===== src/rtl/axi_ch_retime_skid.sv =====
// AXI channel register slice: P_STAGES chained full-throughput skid stages.
// Define AXI_CH_RETIME_SKID_OCC_EN to add the o_occ held-beat counter.
module axi_ch_retime_skid #(
  parameter int P_WIDTH  = 77,
  parameter int P_STAGES = 1,
  localparam int LP_OCC_W = (P_STAGES == 0) ? 1 : $clog2(2*P_STAGES+1)
) (
  input  logic               clk,
  input  logic               reset,
  input  logic [P_WIDTH-1:0] i_data,
  input  logic               i_val,
  output logic               i_rdy,
  output logic [P_WIDTH-1:0] o_data,
  output logic               o_val,
  input  logic               o_rdy
`ifdef AXI_CH_RETIME_SKID_OCC_EN
  ,
  output logic [LP_OCC_W-1:0] o_occ
`endif
);

  // state | meaning
  // EMPTY | main_v=0 skid_v=0, no beat held
  // BUSY  | main_v=1 skid_v=0, one beat on the stage output
  // FULL  | main_v=1 skid_v=1, output beat plus one parked in skid; i_rdy low
  typedef enum logic [1:0] {ST_EMPTY, ST_BUSY, ST_FULL} state_t;

  if (P_STAGES == 0) begin : g_pass
    logic w_unused;
    assign w_unused = clk ^ reset;
    assign o_data   = i_data;
    assign o_val    = i_val;
    assign i_rdy    = o_rdy;
`ifdef AXI_CH_RETIME_SKID_OCC_EN
    assign o_occ    = '0;
`endif
  end else begin : g_pipe
    logic [P_WIDTH-1:0] w_data [0:P_STAGES];
    logic [P_STAGES:0]  w_val;
    logic [P_STAGES:0]  w_rdy;
`ifdef AXI_CH_RETIME_SKID_OCC_EN
    logic [1:0]          w_cnt_nxt [0:P_STAGES-1];
    logic [LP_OCC_W-1:0] r_occ;
    logic [LP_OCC_W-1:0] w_occ_nxt;
`endif

    assign w_data[0]        = i_data;
    assign w_val[0]         = i_val;
    assign i_rdy            = w_rdy[0];
    assign o_data           = w_data[P_STAGES];
    assign o_val            = w_val[P_STAGES];
    assign w_rdy[P_STAGES]  = o_rdy;

    for (genvar k = 0; k < P_STAGES; k++) begin : g_stage
      state_t             r_state;
      state_t             w_state_nxt;
      logic [P_WIDTH-1:0] r_main;
      logic [P_WIDTH-1:0] r_skid;
      logic               r_rdy;
      logic               w_in;
      logic               w_out;
      logic               w_ld_main;
      logic               w_ld_skid;
      logic               w_main_from_skid;

      assign w_in  = w_val[k] & r_rdy;
      assign w_out = (r_state != ST_EMPTY) & w_rdy[k+1];

      always_comb begin
        w_state_nxt      = r_state;
        w_ld_main        = 1'b0;
        w_ld_skid        = 1'b0;
        w_main_from_skid = 1'b0;
        case (r_state)
          ST_EMPTY: begin
            if (w_in) begin
              w_state_nxt = ST_BUSY;
              w_ld_main   = 1'b1;
            end
          end
          ST_BUSY: begin
            if (w_in && w_out) begin
              w_ld_main   = 1'b1;
            end else if (w_in) begin
              w_state_nxt = ST_FULL;
              w_ld_skid   = 1'b1;
            end else if (w_out) begin
              w_state_nxt = ST_EMPTY;
            end
          end
          ST_FULL: begin
            if (w_out) begin
              w_state_nxt      = ST_BUSY;
              w_ld_main        = 1'b1;
              w_main_from_skid = 1'b1;
            end
          end
          default: w_state_nxt = ST_EMPTY;
        endcase
      end

      always_ff @(posedge clk) begin
        if (!reset) begin
          r_state <= ST_EMPTY;
          r_rdy   <= 1'b0;
        end else begin
          r_state <= w_state_nxt;
          r_rdy   <= (w_state_nxt != ST_FULL);
        end
      end

      // Payload registers carry no reset; the state flags qualify them.
      always_ff @(posedge clk) begin
        if (w_ld_main) r_main <= w_main_from_skid ? r_skid : w_data[k];
        if (w_ld_skid) r_skid <= w_data[k];
      end

      assign w_data[k+1] = r_main;
      assign w_val[k+1]  = (r_state != ST_EMPTY);
      assign w_rdy[k]    = r_rdy;
`ifdef AXI_CH_RETIME_SKID_OCC_EN
      assign w_cnt_nxt[k] = (w_state_nxt == ST_FULL) ? 2'd2 :
                            (w_state_nxt == ST_BUSY) ? 2'd1 : 2'd0;
`endif
    end

`ifdef AXI_CH_RETIME_SKID_OCC_EN
    always_comb begin
      w_occ_nxt = '0;
      for (int k = 0; k < P_STAGES; k++) w_occ_nxt = w_occ_nxt + LP_OCC_W'(w_cnt_nxt[k]);
    end

    always_ff @(posedge clk) begin
      if (!reset) r_occ <= '0;
      else        r_occ <= w_occ_nxt;
    end

    assign o_occ = r_occ;
`endif
  end

endmodule

===== config.mk =====
export PLATFORM = asap7
export DESIGN_NAME = axi_ch_retime_skid
export DESIGN_NICKNAME = d
export VERILOG_FILES = /design/src/rtl/axi_ch_retime_skid.sv
export SDC_FILE = /design/constraint.sdc
export NUM_CORES = 1
export LEC_CHECK = 0
export ABC_AREA = 1
export BUFFER_PORTS_ARGS = -buffer_cell BUFx2_ASAP7_75t_R
export CORE_MARGIN = 0.75
export CORE_UTILIZATION = 45
export CORNER = BC
export DETAILED_ROUTE_END_ITERATION = 6
export PLACE_DENSITY = 0.69
export SYNTH_ARGS = -nofsm -noshare
export SYNTH_HDL_FRONTEND = slang
export SYNTH_SLANG_ARGS = --single-unit
export TNS_END_PERCENT = 1

===== constraint.sdc =====
# times in ps, capacitances in fF
create_clock -name clk -period 270 [get_ports clk]
set_input_delay 27 -clock clk [delete_from_list [all_inputs] [get_ports clk]]
set_output_delay 27 -clock clk [all_outputs]
set_load 0.5 [all_outputs]

### After elaboration in Yosys (flattened, before gate mapping)

Index checks and enable logic that the tools add are counted.

* eq/ne operators: 3
* multiplexer cells: 14
* bitwise logic cells: 2
* reduce and logical (&&, ||, !) cells: 3

Operators by type and width (number)
* $mux 77: 1
* $mux 2: 5
* $mux 1: 6
* $pmux 2 s3: 1
* $pmux 1 s3: 1
* $and 1x1->1: 2
* $eq 2x1->1 const B: 1
* $eq 2x2->1 const B: 1
* $logic_not 2->1: 1
* $ne 2x2->1 const B: 1
* $reduce_bool 2->1: 1
* $logic_and 1x1->1: 1

* flip-flop bits (word level): 157
* bits of input ports: 81
* output and inout bits: 79
* word-level logic and storage cells: 26

### Longest topological paths before layout

Gate-level depths: netlist of the first run.

* word-level depth: 7
* depth in mapped cells: 9
* gate-level depth less buffers: 5

### Least setup slack after synthesis of the first run

Ideal clock, no wire load.

* path type: flip-flop to flip-flop
* start point: reg g_pipe.g_stage[0].r_state[0]
* end point: reg g_pipe.g_stage[0].r_main[39], in the netlist o_data[39]
* library setup time: 15.2 ps
* arrival: 169.7 ps
* data required time: 254.8 ps
* slack: 85.1 ps
* stages on the path, launching flop included: 8
* path buffers: 2
* clock period less this slack: 184.9 ps
* cells stage by stage: DFFHQNx1 > INVx1 > NOR2x2 > NAND2x1 > BUFx3 > BUFx2 > OAI21x1 > OAI21x1

* cells in the longest elaborated chain, start to end: 5
* elaborated cells between the ends (all ways): 11

Ends and longest elaborated chain
* start: declaration: line 55 `state_t r_state;`
* start signal: assignment: line 107 `r_state <= w_state_nxt;`
* $reduce_bool 2->1: line 67 `assign w_out = (r_state != ST_EMPTY) & w_rdy[k+1];`
* $and 1x1->1: line 67
* $logic_and 1x1->1 / $mux 1 (equally long branches): line 82, 92
* $mux 1, on equally long branches: line 82, 74
* $pmux 1 s3 / $mux 77 (equally long branches): line 74, 114
* end signal: assignment: line 114 `if (w_ld_main) r_main <= w_main_from_skid ? r_skid : w_data[k];`
* end: declaration: line 57 `logic [P_WIDTH-1:0] r_main;`

Several ways; a longest one is shown, not always the timed one.
A chain may end at the register's enable or synchronous reset.

### Worst setup path in the final report of the first run

* start point: reg g_pipe.g_stage[0].r_state[1]
* end point: reg g_pipe.g_stage[0].r_main[57], in the netlist o_data[57]

The elaborated chain is that of the path after synthesis.

==> impl_metrics.tcl, run 1 <==
set metrics [dict create \
    ios 160 \
    place_area_um2 133 \
    fin_skew_ps 4.06 \
    cts_num_sinks 157 \
    vias 9297 \
    routedWlPerCell_um 1.69 \
    grt_pass1_wl_um 4180 \
    area_delta_synth_final_pct 27.3 \
    vias_per_cell 6.28 \
    postCtsSetupRepairBufs 0 \
    ant_nets 0 \
    dr.first_iter.drc_count 90 \
    port_buffers 159 \
    first_pass_iters 4 \
    seqPwrFrac_pct 40.5 \
    fp.dieW_um 17.9 \
    numCtsBuffers 17 \
    maxCapViolations 0 \
    finalPower_mw 3.06 \
    final_common_cell "BUFx2" \
    combPwrFrac_pct 25.6 \
    die_height_um 17.9 \
    yosys.cell_types.count 18 \
    diodes 0 \
    drc 0 \
    h-tree-depth 4 \
    rrSetupSlack_ps 43 \
    drv_slew 0 \
    syn_area_per_cell_um2 0.118 \
    setup_viol 0 \
    setup-tns-final_ps 0 \
    ctsResizeCount 0 \
    worstSetupPathType "reg2reg" \
    grt_max_degree 78 \
    layout_common_cells "BUFx2, OAI21x1, INVx1" \
    period_share_pct 84.2 \
    power_switching_mw 0.877 \
    hp-class "in2reg" \
    clockBufferDepth 2 \
    p_clk_share_pct 33.9 \
    max_slew_margin_pct 52.3 \
    coreArea_um2 266 \
    internal_power_mw 2.18 \
    worstPathRequired_ps 320 \
    clk_latency_ps 63 \
    ys_seq_elements 157 \
    leakage_nw 82.8 \
    end_kind "flop" \
    cts_root_buffer "BUFx4" \
    critical_path_arrival_ps 277 \
    final_area_um2 155 \
    gp_congestion 0.524 \
    status "finished, final reports clean" \
    grt_pass1_vias 8912 \
    cp_slowest_cell "DFFHQNx3" \
    hpwl_um 1560 \
    worstPathMaxFanout 39 \
    crit_buf_inv 1 \
    netlist_area_um2 122 \
    hold_viol_final 0 \
    rows 60 \
    hold_ws_ps 1.16 \
    stdcell_count 1481 \
    synth_seq_area_share_pct 37.6 \
    syn-num-nets 1108 \
    holdBufCountCts 193 \
    start_util_pct 45.7 \
    wirelength_um 2510 \
    clk_pin_slew_worst_paths_ps 14 \
    die_area_um2 322 \
    cpMostUsedCell "OAI21x1" \
    cpLargestDelayFamily "flip-flops" \
    rsz0062_at_grt "false" \
    startpoint_type "flop" \
    tightest_slew_ps 152 \
    drive_above_1_share_pct 36.4 \
    ir_worst_vdd_mv 7.49 \
    grt.total_usage_pct 9.80 \
    cts_tree "done" \
    cp_cell_sequence "BUFx3 > OAI21x1 > OAI21x1 > OAI21x1" \
    nNetsFinal 1429 \
    syn_inst 1027 \
    dp_cells 1251 \
    p_per_area_nw_per_um2 19800 \
    fmax_mhz 4400 \
    period_needed_ps 227 \
    swShare_pct 28.6 \
    crit_path_max_incr_delay_ps 77 \
    synth_warnings 1 \
    grt_overflow 0 \
]
## per-layer routing
layer / up-vias / wire length, um / track usage [%]
M6: 0 / 0 / 0
M3: 446 / 1190 / 19.0
M7: - / 0 / 0
M5: 0 / 56 / 2.09
M2: 4945 / 1050 / 24.2
M1: 3812 / - / -
M4: 94 / 217 / 2.65
## power groups by stage
stage | Clock [mW] | Combinational, mW | Sequential (mW)
2_1_floorplan | 0 | 0.579 | 1.26
3_3_place_gp | 0 | 0.725 | 1.27
3_5_place_dp | 0 | 0.730 | 1.27
4_1_cts | 1.05 | 0.788 | 1.24
5_1_grt | 1.07 | 0.830 | 1.25
6_report | 1.04 | 0.784 | 1.24
## logic make-up after synthesis
logic type	Yosys count	synth area share, %
flops	157	37.6
simple gates	167	12.2
compound gates	389	36.4
buf+inv	314	13.8
## worst paths after layout
| kind | to | cells past startpoint | start |
|---|---|---|---|
| setup / recovery | o_data[57] | 4 | g_pipe.g_stage[0].r_state[1] |
| hold / removal | g_pipe.g_stage[0].r_skid[44] | 5 | i_data[44] |
| setup reg to reg | o_data[57] | 4 | g_pipe.g_stage[0].r_state[1] |
| hold reg to reg | o_data[41] | 3 | o_data[41] |
## Yosys cell counts, drive strengths merged
cell / n / area, um2
OA21: 77 / 7.86
DFFHQN: 157 / 45.8
NAND2: 6 / 0.642
INV: 239 / 10.5
OAI21: 309 / 36.0
AND2: 1 / 0.0875
OR3: 1 / 0.0875
NOR2: 157 / 13.8
AOI21: 3 / 0.350
AND3: 2 / 0.175
BUF: 75 / 6.36
## state kept, by name, summed over array words and instances, names as in the netlist
| name | count |
|---|---|
| g_pipe.g_stage.r_state | 2 |
| o_data | 77 |
| i_rdy | 1 |
| g_pipe.g_stage.r_skid | 77 |
## worst min-delay path, cell delays in order
cell and delay, ps:
BUFx2 11, BUFx2 12, BUFx2 13, NOR2x1 7
NOR2x1 6
## stage by stage
stage	util (%)	setup WS [ps]
finish	58.2	42.7
global route	58.2	42.1
CTS	58.1	53.1
detailed placement	50.1	58.3
global placement	50.1	56.7
floorplan	-	85.1
## final cells by class
type	instances	area [um2]
Timing Repair Buffer	377	28.8
Clock inverter	8	1.28
Inverter	239	10.5
Clock buffer	24	5.82
Fill cell	1421	111
Sequential cell	157	45.8
Tap cell	120	3.50
Multi-Input combinational cell	556	59.2
No activity file was read; power rests on OpenSTA's default activity.
==> run 2, diff against run 1 <==
--- a/config.mk
+++ b/config.mk
@@ -11,7 +11,7 @@
 export CORE_UTILIZATION = 45
 export CORNER = BC
 export DETAILED_ROUTE_END_ITERATION = 6
-export PLACE_DENSITY = 0.69
+export PLACE_DENSITY = 0.71
 export SYNTH_ARGS = -nofsm -noshare
 export SYNTH_HDL_FRONTEND = slang
 export SYNTH_SLANG_ARGS = --single-unit
==> constraint.sdc (replaced) <==
# times in ps, capacitances in fF
create_clock -name clk -period 200 [get_ports clk]
set_input_delay 20 -clock clk [delete_from_list [all_inputs] [get_ports clk]]
set_output_delay 20 -clock clk [all_outputs]
set_load 0.5 [all_outputs]
==> impl_metrics.tcl, run 2 (same netlist as run 1, synthesis figures left out) <==
set metrics [dict create \
    cts_num_sinks 157 \
    port_buffers 159 \
    clk_latency_ps 63 \
    dp_slack_ps 7.13 \
    grt.total_usage_pct 10.2 \
    startpoint_type "flop" \
    worstPathMaxFanout 34 \
    dp_cells 1255 \
    hp-class "in2reg" \
    worst_hold_path.endpoint "o_data[22]" \
    crit_path_max_incr_delay_ps 62 \
    leakage_nw 88.0 \
    setup_slack_ps -2.51 \
    rows 60 \
    coreArea_um2 266 \
    status "complete, but fails checks" \
    h-tree-depth 4 \
    tightest_slew_ps 112 \
    rr_worst_depth 6 \
    die_height_um 17.9 \
    fin_skew_ps 4.08 \
    fmax_mhz 4940 \
    drv_slew 0 \
    cp_cell_sequence "NAND2x2 > AND2x4 > INVx2 > OAI21x1 > BUFx24 > OAI21x1" \
    rr_startpoint "g_pipe.g_stage[0].r_state[1]" \
    cp_slowest_cell "DFFHQNx3" \
    die_area_um2 322 \
    maxCapViolations 0 \
    grt_overflow 0 \
    worstSetupPathType "reg2reg" \
    dr.first_iter.drc_count 161 \
    cts_tree "done" \
    nFillCells 1417 \
    setup_viol 6 \
    hp-start "i_data[22]" \
    vias_per_cell 6.21 \
    drc 0 \
    rrSetupSlack_ps -3 \
    hold_viol_final 0 \
    vias 9476 \
    ir_worst_vdd_mv 15.8 \
    area_delta_synth_final_pct 30.2 \
    nNetsFinal 1473 \
    timing.rr.end "o_data[60]" \
    grt_max_degree 78 \
    layout_common_cells "BUFx2, OAI21x1, INVx1" \
    gp_congestion 0.531 \
    stdcell_count 1525 \
    start_util_pct 45.7 \
    drive_above_1_share_pct 38.5 \
    worstPathRequired_ps 248 \
    ios 160 \
    wirelength_um 2580 \
    hpwl_um 1600 \
    clockBufferDepth 2 \
    hold_path_depth 7 \
    p_per_area_nw_per_um2 25600 \
    postCtsSetupRepairBufs 0 \
    diodes 0 \
    ant_nets 0 \
    fp.dieW_um 17.9 \
    period_needed_ps 203 \
    clk_pin_slew_worst_paths_ps 16 \
    final_common_cell "BUFx2" \
    period_share_pct 101 \
    critical_path_arrival_ps 250 \
    rsz0062_at_grt "false" \
    end_kind "flop" \
    grt_pass1_wl_um 4340 \
    failed_checks "setup timing" \
    routedWlPerCell_um 1.69 \
    first_pass_iters 3 \
    numCtsBuffers 17 \
    cpMostUsedCell "OAI21x1" \
    cts_root_buffer "BUFx4" \
    max_slew_margin_pct 65.1 \
    grt_pass1_vias 9324 \
]
## run 2: changes by cell type in the layout (fill, tap and decap cells not counted), sizes merged
| cell | delta |
|---|---|
| CKINVDC | -1 |
| BUF | +45 |
## run 2: worst max-delay path, delay by kind of cell (launching register included)
kind / cells / cell delay, ps
AND/OR/NAND/NOR: 2 / 29
buffers and inverters: 2 / 33
flip-flops: 1 / 62
AO/OA/AOI/OAI: 2 / 37
## run 2: how the worst max path moves through the flow
| stage | from | to | slack [ps] |
|---|---|---|---|
| floorplan | g_pipe.g_stage[0].r_state[0] | o_data[39] | 15 |
| global placement | g_pipe.g_stage[0].r_state[1] | o_data[51] | 8 |
| detailed placement | g_pipe.g_stage[0].r_state[1] | o_data[55] | 7 |
| CTS | g_pipe.g_stage[0].r_state[1] | o_data[55] | 7 |
| global route | g_pipe.g_stage[0].r_state[1] | o_data[55] | 0.5 |
| finish | g_pipe.g_stage[0].r_state[1] | o_data[60] | -3 |
## run 2: through the flow
step	hold WS [ps]	TNS (ps)	total power, mW	utilization [%]	instance area [um2]
floorplan	20.0	0	2.48	-	122
global placement	35.6	0	2.70	50.6	135
detailed placement	35.0	0	2.71	50.6	135
CTS	2.21	0	4.07	59.5	158
global route	2.97	0	4.17	59.6	158
finish	3.67	-8.73	4.05	59.6	158
## run 2: layout make-up
| cell class | count | area, um2 | area share (%) |
|---|---|---|---|
| clock buffer | 25 | 5.45 | 3.44 |
| clock inverter | 7 | 0.904 | 0.571 |
| inverter | 239 | 10.5 | 6.62 |
| multi-input combinational | 556 | 59.3 | 37.4 |
| sequential | 157 | 45.8 | 28.9 |
| tap | 120 | 3.50 | 2.21 |
| timing repair buffer | 421 | 33.0 | 20.8 |
## run 2: where the power goes
| group | switching, mW | total, mW | internal, mW |
|---|---|---|---|
| Clock | 0.513 | 1.31 | 0.793 |
| Sequential | 0.105 | 1.68 | 1.57 |
| Combinational | 0.555 | 1.07 | 0.514 |
## run 2: per-layer routing
layer | routed length (um) | track usage [%] | up-vias
M6 | 0 | 0 | 0
M5 | 52 | 1.85 | 0
M7 | 0 | 0 | -
M3 | 1270 | 21.2 | 478
M1 | - | - | 3900
M4 | 240 | 2.74 | 94
M2 | 1020 | 23.7 | 5004
## run 2: repair_timing
action,4_1_cts,5_1_grt
endpoints found under the hold margin,157,0
setup endpoints to repair,0,13
gates resized for setup,0,4
hold buffers,238,0
==> run 3, diff against run 2 <==
--- a/config.mk
+++ b/config.mk
@@ -5,13 +5,14 @@
 export SDC_FILE = /design/constraint.sdc
 export NUM_CORES = 1
 export LEC_CHECK = 0
-export ABC_AREA = 1
+export ABC_AREA = 0
 export BUFFER_PORTS_ARGS = -buffer_cell BUFx2_ASAP7_75t_R
 export CORE_MARGIN = 0.75
 export CORE_UTILIZATION = 45
 export CORNER = BC
 export DETAILED_ROUTE_END_ITERATION = 6
-export PLACE_DENSITY = 0.71
+export PLACE_DENSITY = 0.72
+export SETUP_SLACK_MARGIN = 5.0
 export SYNTH_ARGS = -nofsm -noshare
 export SYNTH_HDL_FRONTEND = slang
 export SYNTH_SLANG_ARGS = --single-unit
==> impl_metrics.tcl, run 3 <==
set metrics [dict create \
    vias 8649 \
    hp-class "in2reg" \
    dr.first_iter.drc_count 219 \
    p_per_area_nw_per_um2 27900 \
    clk_pin_slew_worst_paths_ps 12 \
    rrSetupSlack_ps 3 \
    ir_worst_vdd_mv 9.24 \
    gp_congestion 0.529 \
    critical_path_arrival_ps 253 \
    synth_top_cell_by_area "DFFHQNx1" \
    ant_nets 0 \
    swShare_pct 26.2 \
    synth_ff_type "DFFHQNx1" \
    ios 160 \
    crit_path_max_incr_delay_ps 45 \
    cts_root_buffer "BUFx4" \
    period_share_pct 98.7 \
    clockBufferDepth 2 \
    routedWlPerCell_um 1.73 \
    tightest_slew_ps 134 \
    wirelength_um 2340 \
    startpoint_type "flop" \
    cts_tree "done" \
    worstSetupPathType "reg2reg" \
    area_delta_synth_final_pct 35.0 \
    fp.dieW_um 16.8 \
    vias_per_cell 6.38 \
    rows 56 \
    syn_area_per_cell_um2 0.121 \
    finalPower_mw 3.97 \
    yosys.cell_types.count 17 \
    synth.most_common_cell "INVx1" \
    hpwl_um 1280 \
    setup-tns-final_ps 0 \
    grt_overflow 0 \
    hold_path_depth 4 \
    worstPathRequired_ps 256 \
    grt_max_degree 80 \
    grt.total_usage_pct 9.99 \
    layout_common_cells "BUFx2, INVx1, DFFHQNx1" \
    hp-start "i_val" \
    coreArea_um2 231 \
    netlist_area_um2 105 \
    drive_above_1_share_pct 44.3 \
    status "finished, final reports clean" \
    die_area_um2 282 \
    combPwrFrac_pct 23.6 \
    syn-num-nets 951 \
    seqPwrFrac_pct 45.9 \
    diodes 0 \
    cp_cell_sequence "BUFx6f > BUFx4f > AND5x2 > BUFx3 > BUFx16f > NOR2x1 > AO21x1 > BUFx2" \
    end_kind "flop" \
    die_height_um 16.8 \
    ys_top_cells_by_area "DFFHQNx1, OAI21x1, OA21x2, OR4x1, INVx1" \
    internal_power_mw 2.93 \
    maxCapViolations 0 \
    cts_num_sinks 157 \
    max_slew_margin_pct 58.0 \
    hold_viol_final 0 \
    fmax_mhz 5070 \
    fin_skew_ps 4.28 \
    rr_startpoint "g_pipe.g_stage[0].r_state[1]" \
    synth_top_area_share_pct 43.5 \
    final_common_cell "BUFx2" \
    clk_latency_ps 62 \
    netlist_top_cells_count "INVx1, DFFHQNx1, OA21x2" \
    port_buffers 159 \
    period_needed_ps 197 \
    numCtsBuffers 17 \
    cp_slowest_cell "DFFHQNx2" \
    place_area_um2 118 \
    grt_pass1_wl_um 3730 \
    leakage_nw 85.6 \
    h-tree-depth 4 \
    first_pass_iters 4 \
    rr_worst_depth 8 \
    worst_hold_path.endpoint "i_rdy" \
    grt_pass1_vias 8468 \
    synth_seq_area_share_pct 43.5 \
    timing.rr.end "g_pipe.g_stage[0].r_skid[33]" \
    worstPathMaxFanout 37 \
    drv_slew 0 \
    syn_inst 870 \
    start_util_pct 45.6 \
    async_flop_share_pct 0 \
    rsz0062_at_grt "true" \
    nNetsFinal 1312 \
    setup_viol 0 \
    ys_seq_elements 157 \
    final_area_um2 142 \
    drc 0 \
    p_clk_share_pct 30.5 \
    synth_warnings 1 \
    power_switching_mw 1.04 \
]
## run 3: changes by cell type after synthesis, moves of 76 or more
cell,change
AO21x1,+77
OR4x1,+77
OR3x1,+76
OAI21x1,-232
INVx1,-78
NOR2x1,-77
## run 3: kinds of logic (layout without fill, tap and decap cells)
logic type	after synthesis	in the layout	share of synthesized area, %
compound gates	237	237	23.0
flops	157	157	43.5
buf+inv	236	610	12.5
simple gates	240	240	21.0
## run 3: what timing repair did
item / in CTS / in global routing
setup buffers: 2 / 2
resized for setup: 2 / 14
endpoints found under the hold margin: 157 / 11
endpoints found under the setup margin: 1 / 61
hold buffers: 224 / 11
gates cloned: 0 / 2
pin swaps: 0 / 16
## run 3: worst max-delay path by stage
stage,endpoint,start
after detailed placement,g_pipe.g_stage[0].r_skid[69],g_pipe.g_stage[0].r_state[0]
after global placement,o_data[69],g_pipe.g_stage[0].r_state[0]
after CTS,g_pipe.g_stage[0].r_skid[42],g_pipe.g_stage[0].r_state[1]
after floorplan,g_pipe.g_stage[0].r_skid[16],g_pipe.g_stage[0].r_state[0]
final,g_pipe.g_stage[0].r_skid[33],g_pipe.g_stage[0].r_state[1]
after global routing,g_pipe.g_stage[0].r_skid[43],g_pipe.g_stage[0].r_state[0]
## run 3: metrics by stage
step | hold WS [ps] | instances | worst slack [ps] | util [%]
finish | 5.82 | 1356 | 2.62 | 61.5
global route | 2.65 | 1356 | -2.74 | 61.5
CTS | -5.45 | 1341 | 6.46 | 60.6
detailed placement | 35.2 | 1083 | 12.7 | 50.9
global placement | 35.3 | 1083 | 12.5 | 50.9
floorplan | 20.2 | 870 | 13.8 | -
## run 3: area by class of cell
type / count / area, um2
multi-input combinational: 477 / 47.2
clock inverter: 6 / 0.496
fill: 1172 / 88.9
timing repair buffer: 418 / 33.2
sequential: 157 / 45.8
tap: 112 / 3.27
inverter: 160 / 7.04
clock buffer: 26 / 5.16
## run 3: layer usage
layer  wire, um  track usage [%]
M7            0                0
M6            0                0
M5           79             2.98
M4          194             2.75
M3         1210             21.9
M2          856             20.7
## run 3: worst max-delay path, delay by kind of cell (launching register included)
family          cells  cell delay (ps)
buf+inv             5               78
flops               1               45
simple gates        2               42
compound gates      1               17
## run 3: power by group through the flow
stage / sequential [mW] / combinational (mW) / clock [mW]
final: 1.82 / 0.937 / 1.21
after global routing: 1.83 / 0.986 / 1.25
after CTS: 1.81 / 0.920 / 1.22
after detailed placement: 1.84 / 0.788 / 0
after global placement: 1.84 / 0.779 / 0
after floorplan: 1.82 / 0.598 / 0
